### src/rtl/serial_add_pkg.sv
// ----------------------------------------------------------------------------
// serial_add_pkg
// Shared constants for the bit-serial adder controller: FSM state encoding
// and the default operand width of the 4-bit CPU datapath.
// ----------------------------------------------------------------------------
package serial_add_pkg;

    // Default operand / sum width
    localparam int unsigned SERIAL_ADD_DEFAULT_WIDTH = 4;

    // Control FSM state encoding
    localparam int unsigned ST_W = 2;
    localparam logic [1:0] ST_IDLE = 2'd0;
    localparam logic [1:0] ST_RUN  = 2'd1;
    localparam logic [1:0] ST_DONE = 2'd2;

endpackage : serial_add_pkg

### src/rtl/serial_add_seq_full_adder.sv
// ----------------------------------------------------------------------------
// serial_add_seq_full_adder
// Single-bit full-adder cell, time-shared by serial_add_seq across all
// operand bits.
//
// Ports:
//   a, b  - operand bits
//   cin   - carry in
//   s     - sum bit
//   cout  - carry out
// ----------------------------------------------------------------------------
module serial_add_seq_full_adder (
    input  logic a,
    input  logic b,
    input  logic cin,
    output logic s,
    output logic cout
);

    always_comb begin
        s    = a ^ b ^ cin;
        cout = (a & b) | (a & cin) | (b & cin);
    end

endmodule : serial_add_seq_full_adder

### src/rtl/serial_add_seq.sv
// ----------------------------------------------------------------------------
// serial_add_seq
// Multi-cycle bit-serial adder. On an accepted start the operands are latched
// into shift registers and a single full-adder cell is stepped LSB-first, one
// bit per clock, with the carry held in a flop between bits. After WIDTH bit
// cycles the sum and carry-out are published and o_done pulses for one cycle.
//
// Optional feature (macro SERIAL_ADD_SUB_EN): adds the i_sub port; an accepted
// i_sub=1 computes A-B by loading ~B and forcing the carry-in to 1, so
// o_cout=1 means "no borrow".
//
// Ports:
//   i_clk    - clock, rising edge
//   i_rst    - asynchronous active-high reset
//   i_start  - operation request, honoured only when idle
//   i_a/i_b  - operands, captured with an accepted start
//   i_cin    - carry-in, captured with an accepted start
//   i_sub    - subtract select (only with SERIAL_ADD_SUB_EN)
//   o_busy   - high while an operation is in progress (incl. DONE cycle)
//   o_done   - one-cycle result-valid pulse
//   o_sum    - result, held until the next completed operation
//   o_cout   - final carry-out, held with o_sum
// ----------------------------------------------------------------------------
module serial_add_seq
    import serial_add_pkg::*;
#(
    parameter int unsigned WIDTH = SERIAL_ADD_DEFAULT_WIDTH
) (
    input  logic             i_clk,
    input  logic             i_rst,
    input  logic             i_start,
    input  logic [WIDTH-1:0] i_a,
    input  logic [WIDTH-1:0] i_b,
    input  logic             i_cin,
`ifdef SERIAL_ADD_SUB_EN
    input  logic             i_sub,
`endif
    output logic             o_busy,
    output logic             o_done,
    output logic [WIDTH-1:0] o_sum,
    output logic             o_cout
);

    localparam int unsigned CNT_W = $clog2(WIDTH);
    localparam logic [CNT_W-1:0] CNT_LAST = CNT_W'(WIDTH - 1);

    // Registered state
    logic [ST_W-1:0]  state_q,  state_d;
    logic [WIDTH-1:0] a_sh_q,   a_sh_d;
    logic [WIDTH-1:0] b_sh_q,   b_sh_d;
    // Only the WIDTH-1 already-computed bits are stored; the newest bit comes
    // straight from the cell, so the completed sum is {fa_s, sum_sh_q}.
    logic [WIDTH-2:0] sum_sh_q, sum_sh_d;
    logic             carry_q,  carry_d;
    logic [CNT_W-1:0] cnt_q,    cnt_d;
    logic [WIDTH-1:0] sum_d;
    logic             cout_d;
    logic             busy_d;
    logic             done_d;

    // Shared bit cell
    logic             fa_s;
    logic             fa_cout;
    logic [WIDTH-1:0] sum_full;

    // Operand B and carry-in as seen at load time (subtract folds in here)
    logic [WIDTH-1:0] b_load;
    logic             cin_load;

    serial_add_seq_full_adder u_fa (
        .a    (a_sh_q[0]),
        .b    (b_sh_q[0]),
        .cin  (carry_q),
        .s    (fa_s),
        .cout (fa_cout)
    );

    assign sum_full = {fa_s, sum_sh_q};

    // Load-time operand conditioning
`ifdef SERIAL_ADD_SUB_EN
    always_comb begin
        b_load   = i_sub ? ~i_b : i_b;
        cin_load = i_sub ? 1'b1 : i_cin;
    end
`else
    always_comb begin
        b_load   = i_b;
        cin_load = i_cin;
    end
`endif

    // Next-state and datapath control
    always_comb begin
        state_d  = state_q;
        a_sh_d   = a_sh_q;
        b_sh_d   = b_sh_q;
        sum_sh_d = sum_sh_q;
        carry_d  = carry_q;
        cnt_d    = cnt_q;
        sum_d    = o_sum;
        cout_d   = o_cout;

        case (state_q)
            ST_IDLE: begin
                if (i_start) begin
                    a_sh_d   = i_a;
                    b_sh_d   = b_load;
                    carry_d  = cin_load;
                    sum_sh_d = '0;
                    cnt_d    = '0;
                    state_d  = ST_RUN;
                end
            end
            ST_RUN: begin
                a_sh_d   = a_sh_q >> 1;
                b_sh_d   = b_sh_q >> 1;
                carry_d  = fa_cout;
                sum_sh_d = sum_full[WIDTH-1:1];
                cnt_d    = cnt_q + CNT_W'(1);
                if (cnt_q == CNT_LAST) begin
                    // Last bit: publish the completed result on this edge
                    sum_d   = sum_full;
                    cout_d  = fa_cout;
                    cnt_d   = '0;
                    state_d = ST_DONE;
                end
            end
            ST_DONE: begin
                state_d = ST_IDLE;
            end
            default: begin
                state_d = ST_IDLE;
            end
        endcase

        // Status outputs are registered from the next state
        busy_d = (state_d != ST_IDLE);
        done_d = (state_d == ST_DONE);
    end

    // State and output registers
    always_ff @(posedge i_clk or posedge i_rst) begin
        if (i_rst) begin
            state_q  <= ST_IDLE;
            a_sh_q   <= '0;
            b_sh_q   <= '0;
            sum_sh_q <= '0;
            carry_q  <= 1'b0;
            cnt_q    <= '0;
            o_sum    <= '0;
            o_cout   <= 1'b0;
            o_busy   <= 1'b0;
            o_done   <= 1'b0;
        end else begin
            state_q  <= state_d;
            a_sh_q   <= a_sh_d;
            b_sh_q   <= b_sh_d;
            sum_sh_q <= sum_sh_d;
            carry_q  <= carry_d;
            cnt_q    <= cnt_d;
            o_sum    <= sum_d;
            o_cout   <= cout_d;
            o_busy   <= busy_d;
            o_done   <= done_d;
        end
    end

endmodule : serial_add_seq

### config.mk
export PLATFORM = ihp-sg13g2
export DESIGN_NAME = serial_add_seq
export DESIGN_NICKNAME = d
export VERILOG_FILES = /design/src/rtl/serial_add_pkg.sv /design/src/rtl/serial_add_seq_full_adder.sv /design/src/rtl/serial_add_seq.sv
export SDC_FILE = /design/constraint.sdc
export NUM_CORES = 1
export LEC_CHECK = 0
export ABC_AREA = 0
export BUFFER_PORTS_ARGS = -buffer_cell sg13g2_buf_2
export CORE_AREA = 22 22 85 88
export CTS_CLUSTER_SIZE = 8
export DETAILED_ROUTE_END_ITERATION = 8
export DIE_AREA = 0 0 107 110
export PLACE_DENSITY = 0.75
export SYNTH_ARGS = -nofsm -noshare
export SYNTH_HDL_FRONTEND = slang
export SYNTH_SLANG_ARGS = --single-unit
### constraint.sdc
create_clock -name i_clk -period 2.3 [get_ports i_clk]
set_clock_uncertainty 0.05 [all_clocks]
set_input_delay 0.115 -clock i_clk [delete_from_list [all_inputs] [get_ports i_clk]]
set_output_delay 0.115 -clock i_clk [all_outputs]
set_load 0.1 [all_outputs]
After elaboration in Yosys (flattened, before gate mapping)
Index checks and enable logic that the tools add are counted.
{ "op_classes": {"mux": 14, "bitwise_logic": 7, "add_sub_neg": 1, "eq_ne": 4, "n_reduce_logical": 5} }
{ "ops": {"columns": ["cell", "n"], "rows": [
  ["case mux 4 bit (2 select lines)", 2],
  ["2-to-1 mux 2 bit", 4],
  ["2-to-1 mux 4 bit", 2],
  ["case mux 2 bit (2 select lines)", 2],
  ["case mux 3 bit (2 select lines)", 1],
  ["equality test 2 bit (second input constant)", 2],
  ["AND reduction 2 bit", 2],
  ["nonzero test 2 bit", 2],
  ["bitwise AND 1 bit", 3],
  ["2-to-1 mux 3 bit", 1],
  ["adder 2 x 1 -> 2 bit (second input constant)", 1],
  ["equality test 2 x 1 -> 1 bit (second input constant)", 1],
  ["zero test 2 bit", 1],
  ["inequality test 2 bit (second input constant)", 1],
  ["OR 1 bit", 2],
  ["case mux 1 bit (2 select lines)", 1],
  ["bitwise XOR 1 bit", 2],
  ["2-to-1 mux 1 bit", 1]
]} }
{ "totals": {"out_inout_bits": 7, "register_bits": 23} }

Logic depth before layout (Yosys ltp)
Gate-level depths: netlist (run 1).
{ "logic_depth": {"depth_word": 4, "depth_mapped": 6, "mapped_depth_nobuf": 4} }

Hierarchy
A second synthesis (run 1) with hierarchy kept.
{ "hier_totals": {"cells_unflattened": 97, "hier_area_um2": 1818.0} }
{ "by_module_without_submodules": {"columns": ["mod", "n_inst", "cells_per_inst", "area_each_um2", "seq_area_each_um2"], "rows": [
  ["serial_add_seq", 1, 92, 1765.4, 1077.8],
  ["serial_add_seq_full_adder", 1, 5, 52.6, 0.0]
]} }

Least setup slack after synthesis (run 1)
OpenSTA, ideal clock, no wires.
{ "synth_timing": {"kind": "register to register", "from": "register, netlist name o_done", "to": "register a_sh_q[0]", "t_arrival_ns": 1.021, "setup_time_ns": 0.122, "synth_period_minus_slack_ns": 1.193, "setup_slack_ns": 1.107, "path_stages_with_launch": 5, "path_cell_list": "dfrbpq_1 nand2b_1 buf_2 mux2_1 mux2_1"} }
{ "synth_lines": {"columns": ["item", "line_no", "source"], "rows": [
  ["end signal: assignment", "serial_add_seq.sv:157", "a_sh_q <= a_sh_d;"],
  ["end: declaration", "serial_add_seq.sv:49", "logic [WIDTH-1:0] a_sh_q, a_sh_d;"]
]} }

Worst setup path after layout (run 1)
{ "layout_timing": {"from": "register state_q[0]", "to": "register a_sh_q[1]"} }
{ "layout_via": {"elab_chain_cells": 3} }
{ "layout_rtl": {"columns": ["item", "line_no", "source"], "rows": [
  ["start: declaration", "serial_add_seq.sv:48", "logic [ST_W-1:0] state_q, state_d;"],
  ["start signal: assignment", "serial_add_seq.sv:156", "state_q <= state_d;"],
  ["equality test 2 x 1 -> 1 bit / zero test 2 bit (equally long branches)", "serial_add_seq.sv:104", "case (state_q)"],
  ["nonzero test 2 bit (no line) / inequality test 2 bit (equally long branches)", null, null],
  ["AND reduction 2 bit (no line)", null, null]
]} }
Several ways; a longest one is shown, not always the timed one.
A chain may end at the register's enable or synchronous reset.

==> summary.md, run 1 <==
| Metric | Value |
|---|---|
| Total gr overflow | `0` |
| Hold path start | `i_a[3]` |
| Die width | `~110 um` |
| Initial Util | `0.433` |
| Hold path cells | `3` |
| Post_cts resized | `0` |
| IO buf count | `18` |
| Core footprint | `roughly 4000 um2` |
| Leading area contributor after synthesis | `dfrbpq_1` |
| # setup viols final | `0` |
| RSZ-0062 raised after global routing | `no` |
| Chip Height | `approximately 110 um` |
| Initial antenna violation count | `0` |
| Post-synthesis sequential area ratio | `0.616` |
| Critical path class | `reg -> reg` |
| Top cells by area, synth | `dfrbpq_1 (62%), mux2_1 (18%), a22oi_1 (3.1%), inv_1 (2.8%), nor2_1 (1.7%)` |
| Wire per inst | `between 20 and 25 um` |
| Detailed Route Iter0 Violations | `between 50 and 60` |
| Power, Total | `~0.0015 W` |
| Max Cap Viol | `0` |
| CP Data Required Time | `roughly 2.3 ns` |
| N_taps | `0` |
| Nets | `approximately 120` |
| Placer Congestion | `between 0.4 and 0.5` |
| Max clock buf depth | `2` |
| Worst Hold Endpoint | `a_sh_q[3]` |
| DRT antenna net count | `0` |
| Max Fclk | `slightly above 0.9 GHz` |
| Warnings, synthesis | `1` |
| Max Slew Vio Count | `0` |
| Setup Buffers After CTS | `0` |
| Mux cell area share after synthesis | `0.176` |
| Tcrit/Tclk final | `0.476` |
| Worst-margin pin slew | `slightly below 0.3 ns` |
| CP Capture Type | `flip-flop` |
| Tmin final | `1.09 ns` |
| Hold/Removal Path Class | `in -> reg` |
| Die area | `11800 um2` |
| Post-synthesis simple-gate area fraction | `0.0716` |
| # H-tree levels | `2` |
| CTS Buf Count | `5` |
| Detailed Routing Iterations Pass 1 | `4` |
| Ratio of cells with drive above 1 in the final layout | `0.231` |
| Max FO, Critical Path | `8` |
| Via count of the routed design | `roughly 600` |
| Overall Global Routing Usage | `0.0330` |
| First-pass GRT wire length | `between 4000 and 5000 um` |
| HPWL after detailed placement | `1970 um` |
| Diode count | `0` |
| Power Dens Cells | `between 700 and 800 nW/um2` |
| Worst r2r path cells | `3` |
| Vias per inst | `roughly 5.7` |
| Register bit count reported by yosys | `22` |
| Compound-Gate Fraction of Synth Area | `0.0590` |
| Worst-Skew Late Latency | `between 0.15 and 0.2 ns` |
| Worst R2R Setup Slack | `between 1 and 1.5 ns` |
| CP Launch Type | `flip-flop` |
| Clock slew seen by the registers of the worst setup and hold paths | `0.07 ns` |
| Largest family of logic cells by synthesized area | `multiplexers` |
| Setup TNS | `0 ns` |
| Mapped Area | `around 1700 um2` |
| Max VDD drop | `0.00248 V` |
| Root Driver | `buf_2` |
| Post-synthesis xor/xnor area fraction | `0.0166` |
| I/O pins | `19` |
| Critical path data arrival time | `between 1 and 1.5 ns` |
| Vias in the first global route | `between 600 and 700` |
| Synth-to-layout area growth | `11.4%` |
| Clk sinks | `22` |
| CTS tree | `built` |
| Finished Layout Cells | `around 100` |
| Relative slew slack | `0.883` |
| Inst Count DP | `97` |
| Syn nets | `90` |
| Distinct cell type count after synthesis | `19` |
| Largest net degree at the start of global routing | `9` |
| Fin. Hold Viols | `0` |
| Row cnt | `17` |
| Max-fanout violation count | `0` |
| Leakage | `141 nW` |
| Critical R2R Capture | `a_sh_q[1]` |
| Status | `finished clean` |
| Routed wire length | `~2500 um` |
| CTS Hold Bufs | `0` |
| Mapped Avg Cell Area | `~22 um2` |
| Reg2reg start | `state_q[0]` |
| Post-route DRC violation count | `0` |
| Syn Inst Count | `~80` |
| Synth top area share | `0.616` |
## cells in the mapped netlist
| master | count |
|---|---|
| nor2_1 | 4 |
| buf_8 | 1 |
| o21ai_1 | 3 |
| nand2_1 | 1 |
| nand3_1 | 1 |
| buf_2 | 2 |
| a21o_1 | 1 |
| and3_1 | 1 |
| nor2b_1 | 2 |
| mux2_1 | 17 |
| nor3_1 | 3 |
| dfrbpq_1 | 22 |
| nor2b_2 | 1 |
| nand2b_1 | 1 |
| buf_4 | 1 |
| xnor2_1 | 2 |
| a21oi_1 | 1 |
| a22oi_1 | 5 |
| inv_1 | 9 |
## critical path: stages, from the launching register on
cell      delay [ns]
dfrbpq_1        0.22
o21ai_1         0.27
buf_1           0.24
mux2_1          0.20
## layer usage
layer | vias up | track usage | part of all wire | routed length (um)
Metal3 | 5 | 0.0500 | 0.42 | 1080
Metal4 | 0 | 0 | 0.0035 | 9
Metal2 | 258 | 0.0858 | 0.57 | 1460
Metal5 | - | 0 | 0 | 0
Metal1 | 332 | - | - | -
## area by class of cell
type                       instances  area, um2
inverter                           9       49.0
multi-input combinational         43        566
clock buffer                       5       45.4
sequential                        22       1080
fill                             233       2090
clock inverter                     2       10.9
timing repair buffer              23        200
## per-stage QoR
stage	hold WS (ns)	area (um2)	setup slack, ns	util
after global routing	0.0267	1950	1.10	0.482
after detailed placement	0.253	1890	1.23	0.468
after CTS	0.0386	1950	1.21	0.482
after floorplan	0.176	1750	1.11	-
final	0.0445	1950	1.21	0.482
after global placement	0.256	1890	1.28	0.468
## how the worst max path moves through the flow
| stage | slack [ns] | endpoint | start | depth (start not counted) |
|---|---|---|---|---|
| 2_1_floorplan | 1.11 | a_sh_q[0] | o_done | 4 |
| 3_3_place_gp | 1.28 | a_sh_q[1] | state_q[0] | 3 |
| 3_5_place_dp | 1.23 | a_sh_q[1] | state_q[0] | 3 |
| 4_1_cts | 1.21 | a_sh_q[1] | state_q[0] | 3 |
| 5_1_grt | 1.10 | a_sh_q[1] | state_q[0] | 3 |
| 6_report | 1.21 | a_sh_q[1] | state_q[0] | 3 |
## report_power, final
| part | switching, W | internal (W) |
|---|---|---|
| logic | 0.000321 | 0.000223 |
| registers | 0.0000701 | 0.000745 |
| clock network | 0.0000783 | 0.0000461 |
| total | 0.000469 | 0.00101 |
## flip-flops by register name, summed over array words and instances, names as in the netlist
register  cells
o_sum         4
carry_q       1
o_busy        1
b_sh_q        4
o_cout        1
o_done        1
state_q       1
sum_sh_q      3
a_sh_q        4
cnt_q         2
## cell families after synthesis
family / after synthesis
multiplexers: 17
AND/OR/NAND/NOR: 14
flip-flops: 22
XOR/XNOR: 2
AO/OA/AOI/OAI: 10
buffers and inverters: 13
## cells in the final DEF, fill, tap and decap left out
master and n:
nor2b_2 1, dfrbpq_1 22, nand2b_1 1, and3_1 1, nor2_1 4, inv_1 11
a21o_1 1, nor2b_1 2, buf_1 5, a21oi_1 1, o21ai_1 3, a22oi_1 5
mux2_1 17, buf_2 23, nand3_1 1, nand2_1 1, xnor2_1 2, nor3_1 3
No activity file was read; power rests on OpenSTA's default activity.
==> inputs of run 2 (changes only) <==
- clock period: 2.3 -> 1.11 ns (I/O delays scaled with it)
==> run 2 against run 1 <==
  * Register-to-register slack worse by 1.1 ns
  * Utilization rose by 1.7 points
  * Total power is 110% higher
  * Highest routed layer unchanged
  * Maximum frequency increased by 10%
  * Critical path depth did not move
  * Non-clock buffer count rose by 5
  * Clock power grew 110%
  * Critical endpoint is now b_sh_q[1]
==> summary.md, run 2 (synthesis gave the netlist of run 1 again) <==
| Metric | Value |
|---|---|
| Max clock buf depth | `2 (unchanged)` |
| Detailed Route Iter0 Violations | `31 (-42%)` |
| Row cnt | `17 (unchanged)` |
| Placer Congestion | `0.453 (unchanged)` |
| Setup TNS | `0 ns (unchanged)` |
| Vias per inst | `5.85 (+2.3%)` |
| Most frequent cells in the layout | `buf_2 (25), dfrbpq_1 (21), mux2_1 (17)` |
| Seq. cell area | `1080 um2 (+0.17%)` |
| Worst R2R Setup Slack | `0.12 ns (-1.09 ns)` |
| Max VDD drop | `0.00521 V (+110%)` |
| Area of placed instances | `1930 um2 (+1.8%)` |
| Max Cap Viol | `0 (unchanged)` |
| Worst-Skew Late Latency | `0.19 ns (about the same)` |
| Root Driver | `buf_2` |
| Leakage | `139 nW (-1.4%)` |
| CTS tree | `built` |
| CTS Buf Count | `5 (unchanged)` |
| Clk sinks | `22 (unchanged)` |
| Chip Height | `110 um (unchanged)` |
| Tmin final | `0.992 ns (-0.103 ns)` |
| Overall Global Routing Usage | `0.0370 (+0.00404)` |
| Multi-input logic area | `566 um2 (unchanged)` |
| Commonest non-fill, non-tap cell in the layout | `buf_2` |
| Total gr overflow | `0 (unchanged)` |
| Reg2reg start | `state_q[0]` |
| Worst Setup EP | `b_sh_q[1]` |
| RSZ-0062 raised after global routing | `no` |
| Fin. Hold Viols | `0 (unchanged)` |
| Critical R2R Capture | `b_sh_q[1]` |
| Max FO, Critical Path | `6 (-2)` |
| Largest net degree at the start of global routing | `9 (unchanged)` |
| Core footprint | `4040 um2 (unchanged)` |
| Nets | `121 (+4.3%)` |
| Diode count | `0 (unchanged)` |
| Die area | `11800 um2 (unchanged)` |
| Largest registers | `a_sh_q (4), b_sh_q (4), o_sum (4)` |
| # setup viols final | `0 (unchanged)` |
| FILL cells | `227 (-2.6%)` |
| Setup Buffers After CTS | `0 (unchanged)` |
| # H-tree levels | `2 (unchanged)` |
| Worst-margin pin slew | `0.261 ns (-0.0338 ns)` |
| Post_cts resized | `0 (unchanged)` |
| DRT antenna net count | `0 (unchanged)` |
| Initial antenna violation count | `0 (unchanged)` |
| Status | `finished clean` |
| Synth-to-layout area growth | `15.2%` |
| CP Launch Type | `flip-flop` |
| Tcrit/Tclk final | `0.893 (+0.418)` |
| N_taps | `0 (unchanged)` |
| Critical path class | `reg -> reg` |
| Clock slew seen by the registers of the worst setup and hold paths | `0.06 ns (about the same)` |
| Power Dens Cells | `1560 nW/um2 (+100%)` |
| Max-fanout violation count | `0 (unchanged)` |
| Ratio of cells with drive above 1 in the final layout | `0.257 (+0.0261)` |
| Max Slew Vio Count | `0 (unchanged)` |
| I/O pins | `19 (unchanged)` |
| First-pass GRT wire length | `4510 um (+11%)` |
| Max Fclk | `1.01 GHz (+10%)` |
| IO buf count | `18 (unchanged)` |
| Vias in the first global route | `683 (+3.8%)` |
| Routed wire length | `2880 um (+13%)` |
| Wire per inst | `26.4 um (+8.0%)` |
| Via count of the routed design | `638 (+7.2%)` |
| Die width | `107 um (unchanged)` |
| HPWL after detailed placement | `2200 um (+12%)` |
| Setup crit start | `state_q[0]` |
| Post-layout util | `0.499 (+0.0166)` |
| Relative slew slack | `0.896 (+0.0135)` |
| Initial Util | `0.433 (unchanged)` |
| Critical path data arrival time | `1.03 ns (-0.10 ns)` |
| Hold/Removal Path Class | `in -> reg` |
| CP Data Required Time | `1.15 ns (-1.18 ns)` |
| Worst r2r path cells | `3 (unchanged)` |
| CP Capture Type | `flip-flop` |
| Post-route DRC violation count | `0 (unchanged)` |
| Detailed Routing Iterations Pass 1 | `3 (-1)` |
| Design area | `2020 um2 (+3.4%)` |
run 2: timing repair:
item,in CTS,in global routing
hold buffers,2,0
endpoints found under the hold margin,2,0
setup endpoints to repair,0,0
run 2: layout make-up:
cell class | instances | area share
clock buffers | 5 | 0.0225
clock inverters | 2 | 0.00540
inverters | 9 | 0.0243
multi-input cells | 43 | 0.281
flip-flops and latches | 22 | 0.536
repair buffers | 28 | 0.131
run 2: worst min path at each step:
stage | start | to | slack, ns | depth (start not counted)
2_1_floorplan | i_a[3] | a_sh_q[3] | 0.12 | 2
3_3_place_gp | i_a[3] | a_sh_q[3] | 0.19 | 3
3_5_place_dp | i_b[3] | b_sh_q[3] | 0.20 | 3
4_1_cts | i_cin | carry_q | 0.04 | 3
5_1_grt | i_cin | carry_q | 0.04 | 3
6_report | i_cin | carry_q | 0.05 | 3
run 2: stage by stage:
| step | setup WS (ns) | instances | total power [W] | hold WS, ns |
|---|---|---|---|---|
| 6_report | 0.118 | 109 | 0.00314 | 0.0490 |
| 3_3_place_gp | 0.203 | 100 | 0.00287 | 0.191 |
| 4_1_cts | 0.128 | 109 | 0.00317 | 0.0431 |
| 5_1_grt | 0.0648 | 109 | 0.00330 | 0.0373 |
| 2_1_floorplan | 0.0913 | 78 | 0.00268 | 0.116 |
| 3_5_place_dp | 0.131 | 100 | 0.00291 | 0.197 |
run 2: report_power, final:
group	internal, W	switching, W
registers	0.00155	0.000148
clock network	0.0000954	0.000162
logic	0.000500	0.000690
run 2: critical path: stages, from the launching register on:
cell	delay, ns
dfrbpq_1	0.22
o21ai_1	0.25
buf_1	0.18
mux2_1	0.18
run 2: metal layers:
| layer | up-vias | track usage | wire, um |
|---|---|---|---|
| Metal1 | 342 | - | - |
| Metal2 | 294 | 0.102 | 1750 |
| Metal3 | 2 | 0.0510 | 1130 |
| Metal4 | 0 | 0.000817 | 2 |
| Metal5 | - | 0 | 0 |
==> inputs of run 3 (changes only) <==
- CTS_BUF_LIST: not set -> sg13g2_buf_8
==> run 3 against run 2 <==
  * Design area grew 2.0%
  * Wire length shrank 3.3%
  * Sequential share of layout area shrank 1.0 points
  * Utilization grew 0.99 points
  * Final cell count shrank 1.8%
  * Non-clock buffer count shrank 2
  * Die area is the same
  * Total power grew 8.9%
  * Sequential cell count is the same
  * Critical path depth is the same
==> summary.md, run 3 (synthesis gave the netlist of run 1 again) <==
| Metric | Value |
|---|---|
| CTS Buf Count | `5 (unchanged)` |
| Inst Count DP | `100 (unchanged)` |
| Critical path data arrival time | `0.95 ns (-0.08 ns)` |
| Detailed Route Iter0 Violations | `35 (+13%)` |
| Die width | `107 um (unchanged)` |
| Initial antenna violation count | `0 (unchanged)` |
| Die area | `11800 um2 (unchanged)` |
| Row cnt | `17 (unchanged)` |
| Largest registers | `a_sh_q (4), b_sh_q (4), o_sum (4)` |
| First-pass GRT wire length | `4410 um (-2.4%)` |
| # H-tree levels | `2 (unchanged)` |
| Max Slew Vio Count | `0 (unchanged)` |
| Commonest non-fill, non-tap cell in the layout | `dfrbpq_1` |
| CP Capture Type | `flip-flop` |
| N_taps | `0 (unchanged)` |
| Root Driver | `buf_8` |
| Setup TNS | `0 ns (unchanged)` |
| Max VDD drop | `0.00732 V (+40%)` |
| Max Cap Viol | `0 (unchanged)` |
| Worst r2r path cells | `3 (unchanged)` |
| Hold path cells | `3 (unchanged)` |
| IO buf count | `18 (unchanged)` |
| Critical R2R Capture | `b_sh_q[1]` |
| Worst-Skew Late Latency | `0.14 ns (-0.05 ns)` |
| Synth-to-layout area growth | `17.5%` |
| Relative slew slack | `0.897 (about the same)` |
| Routed wire length | `2790 um (-3.3%)` |
| Max-fanout violation count | `0 (unchanged)` |
| DRT antenna net count | `0 (unchanged)` |
| Via count of the routed design | `626 (-1.9%)` |
| Max FO, Critical Path | `6 (unchanged)` |
| CTS tree | `built` |
| Max clock buf depth | `2 (unchanged)` |
| Chip Height | `110 um (unchanged)` |
| Detailed Routing Iterations Pass 1 | `3 (unchanged)` |
| Clk sinks | `22 (unchanged)` |
| Total gr overflow | `0 (unchanged)` |
| Tmin final | `0.981 ns (-0.0101 ns)` |
| Max Fclk | `1.02 GHz (+1.0%)` |
| Worst R2R Setup Slack | `0.13 ns (about the same)` |
| Reg2reg start | `state_q[0]` |
| GR Layer Usage Metal2 | `0.0997 (-0.00245)` |
| Placer Congestion | `0.453 (unchanged)` |
| Nets | `119 (-1.7%)` |
| I/O pins | `19 (unchanged)` |
| Largest net degree at the start of global routing | `9 (unchanged)` |
| Clock slew seen by the registers of the worst setup and hold paths | `0.03 ns (-0.03 ns)` |
| Finished Layout Cells | `107 (-1.8%)` |
| Diode count | `0 (unchanged)` |
| Area of placed instances | `1930 um2 (unchanged)` |
| Fin. Hold Viols | `0 (unchanged)` |
| Power Dens Cells | `1660 nW/um2 (+6.8%)` |
| Hold path start | `i_b[3]` |
| Critical path class | `reg -> reg` |
| Hold/Removal Path Class | `in -> reg` |
| GR Util Metal3 | `0.0500 (-0.000955)` |
| Most frequent cells in the layout | `dfrbpq_1 (21), buf_2 (20), mux2_1 (17)` |
| Tcrit/Tclk final | `0.884 (-0.00912)` |
| Grt Metal4 use | `0.000817 (unchanged)` |
| Worst Hold Endpoint | `b_sh_q[3]` |
| CTS Hold Bufs | `0 (-2)` |
| # setup viols final | `0 (unchanged)` |
| Post_cts resized | `0 (unchanged)` |
| Leakage | `139 nW (-0.16%)` |
| GRT busiest layer | `Metal2` |
| Post-route DRC violation count | `0 (unchanged)` |
| RSZ-0062 raised after global routing | `no` |
| Worst-margin pin slew | `0.259 ns (-0.00208 ns)` |
| Setup Buffers After CTS | `0 (unchanged)` |
| Post-layout util | `0.509 (+0.00988)` |
| Core footprint | `4040 um2 (unchanged)` |
| Status | `finished clean` |
| CP Data Required Time | `1.08 ns (-0.07 ns)` |
| Overall Global Routing Usage | `0.0362 (-0.000809)` |
| Vias per inst | `5.85 (about the same)` |
| Design area | `2060 um2 (+2.0%)` |
| HPWL after detailed placement | `2200 um (unchanged)` |
| Initial Util | `0.433 (unchanged)` |
| CP Launch Type | `flip-flop` |
| Wire per inst | `26.1 um (-1.5%)` |
| Ratio of cells with drive above 1 in the final layout | `0.262 (+0.00480)` |
| Vias in the first global route | `675 (-1.2%)` |
## run 3: stage by stage
stage | worst slack, ns | total power [W] | hold WS, ns
final | 0.129 | 0.00342 | 0.0528
after global routing | 0.0743 | 0.00358 | 0.0574
after CTS | 0.134 | 0.00344 | 0.0488
after detailed placement | 0.131 | 0.00291 | 0.197
after global placement | 0.203 | 0.00287 | 0.191
after floorplan | 0.0913 | 0.00268 | 0.116
## run 3: worst max-delay path, stage by stage (launching register included)
cell      delay (ns)
dfrbpq_1        0.21
o21ai_1         0.25
buf_1           0.18
mux2_1          0.18
## run 3: worst max path at each step
stage / to / from / slack (ns)
2_1_floorplan: a_sh_q[0] / o_done / 0.09
3_3_place_gp: a_sh_q[0] / o_done / 0.20
3_5_place_dp: b_sh_q[1] / state_q[0] / 0.13
4_1_cts: b_sh_q[1] / state_q[0] / 0.13
5_1_grt: a_sh_q[2] / state_q[0] / 0.07
6_report: b_sh_q[1] / state_q[0] / 0.13
## run 3: cell type report
class                   count  area [um2]
flip-flops and latches     22        1080
multi-input cells          43         566
clock buffers               5         118
inverters                   9        49.0
clock inverters             2        10.9
repair buffers             26         232
fillers                   219        1980
## run 3: metal layers
metal   share of wire  routed length [um]  up-vias
Metal5              0                   0        -
Metal4         0.0061                  17        0
Metal3           0.40                1120        2
Metal2           0.59                1650      284
Metal1              -                   -      340
## run 3: report_power, final
part / internal, W / switching [W] / total, W
clock: 0.000337 / 0.000191 / 0.000528
combinational: 0.000496 / 0.000691 / 0.00119
sequential: 0.00156 / 0.000149 / 0.00171
total: 0.00239 / 0.00103 / 0.00342
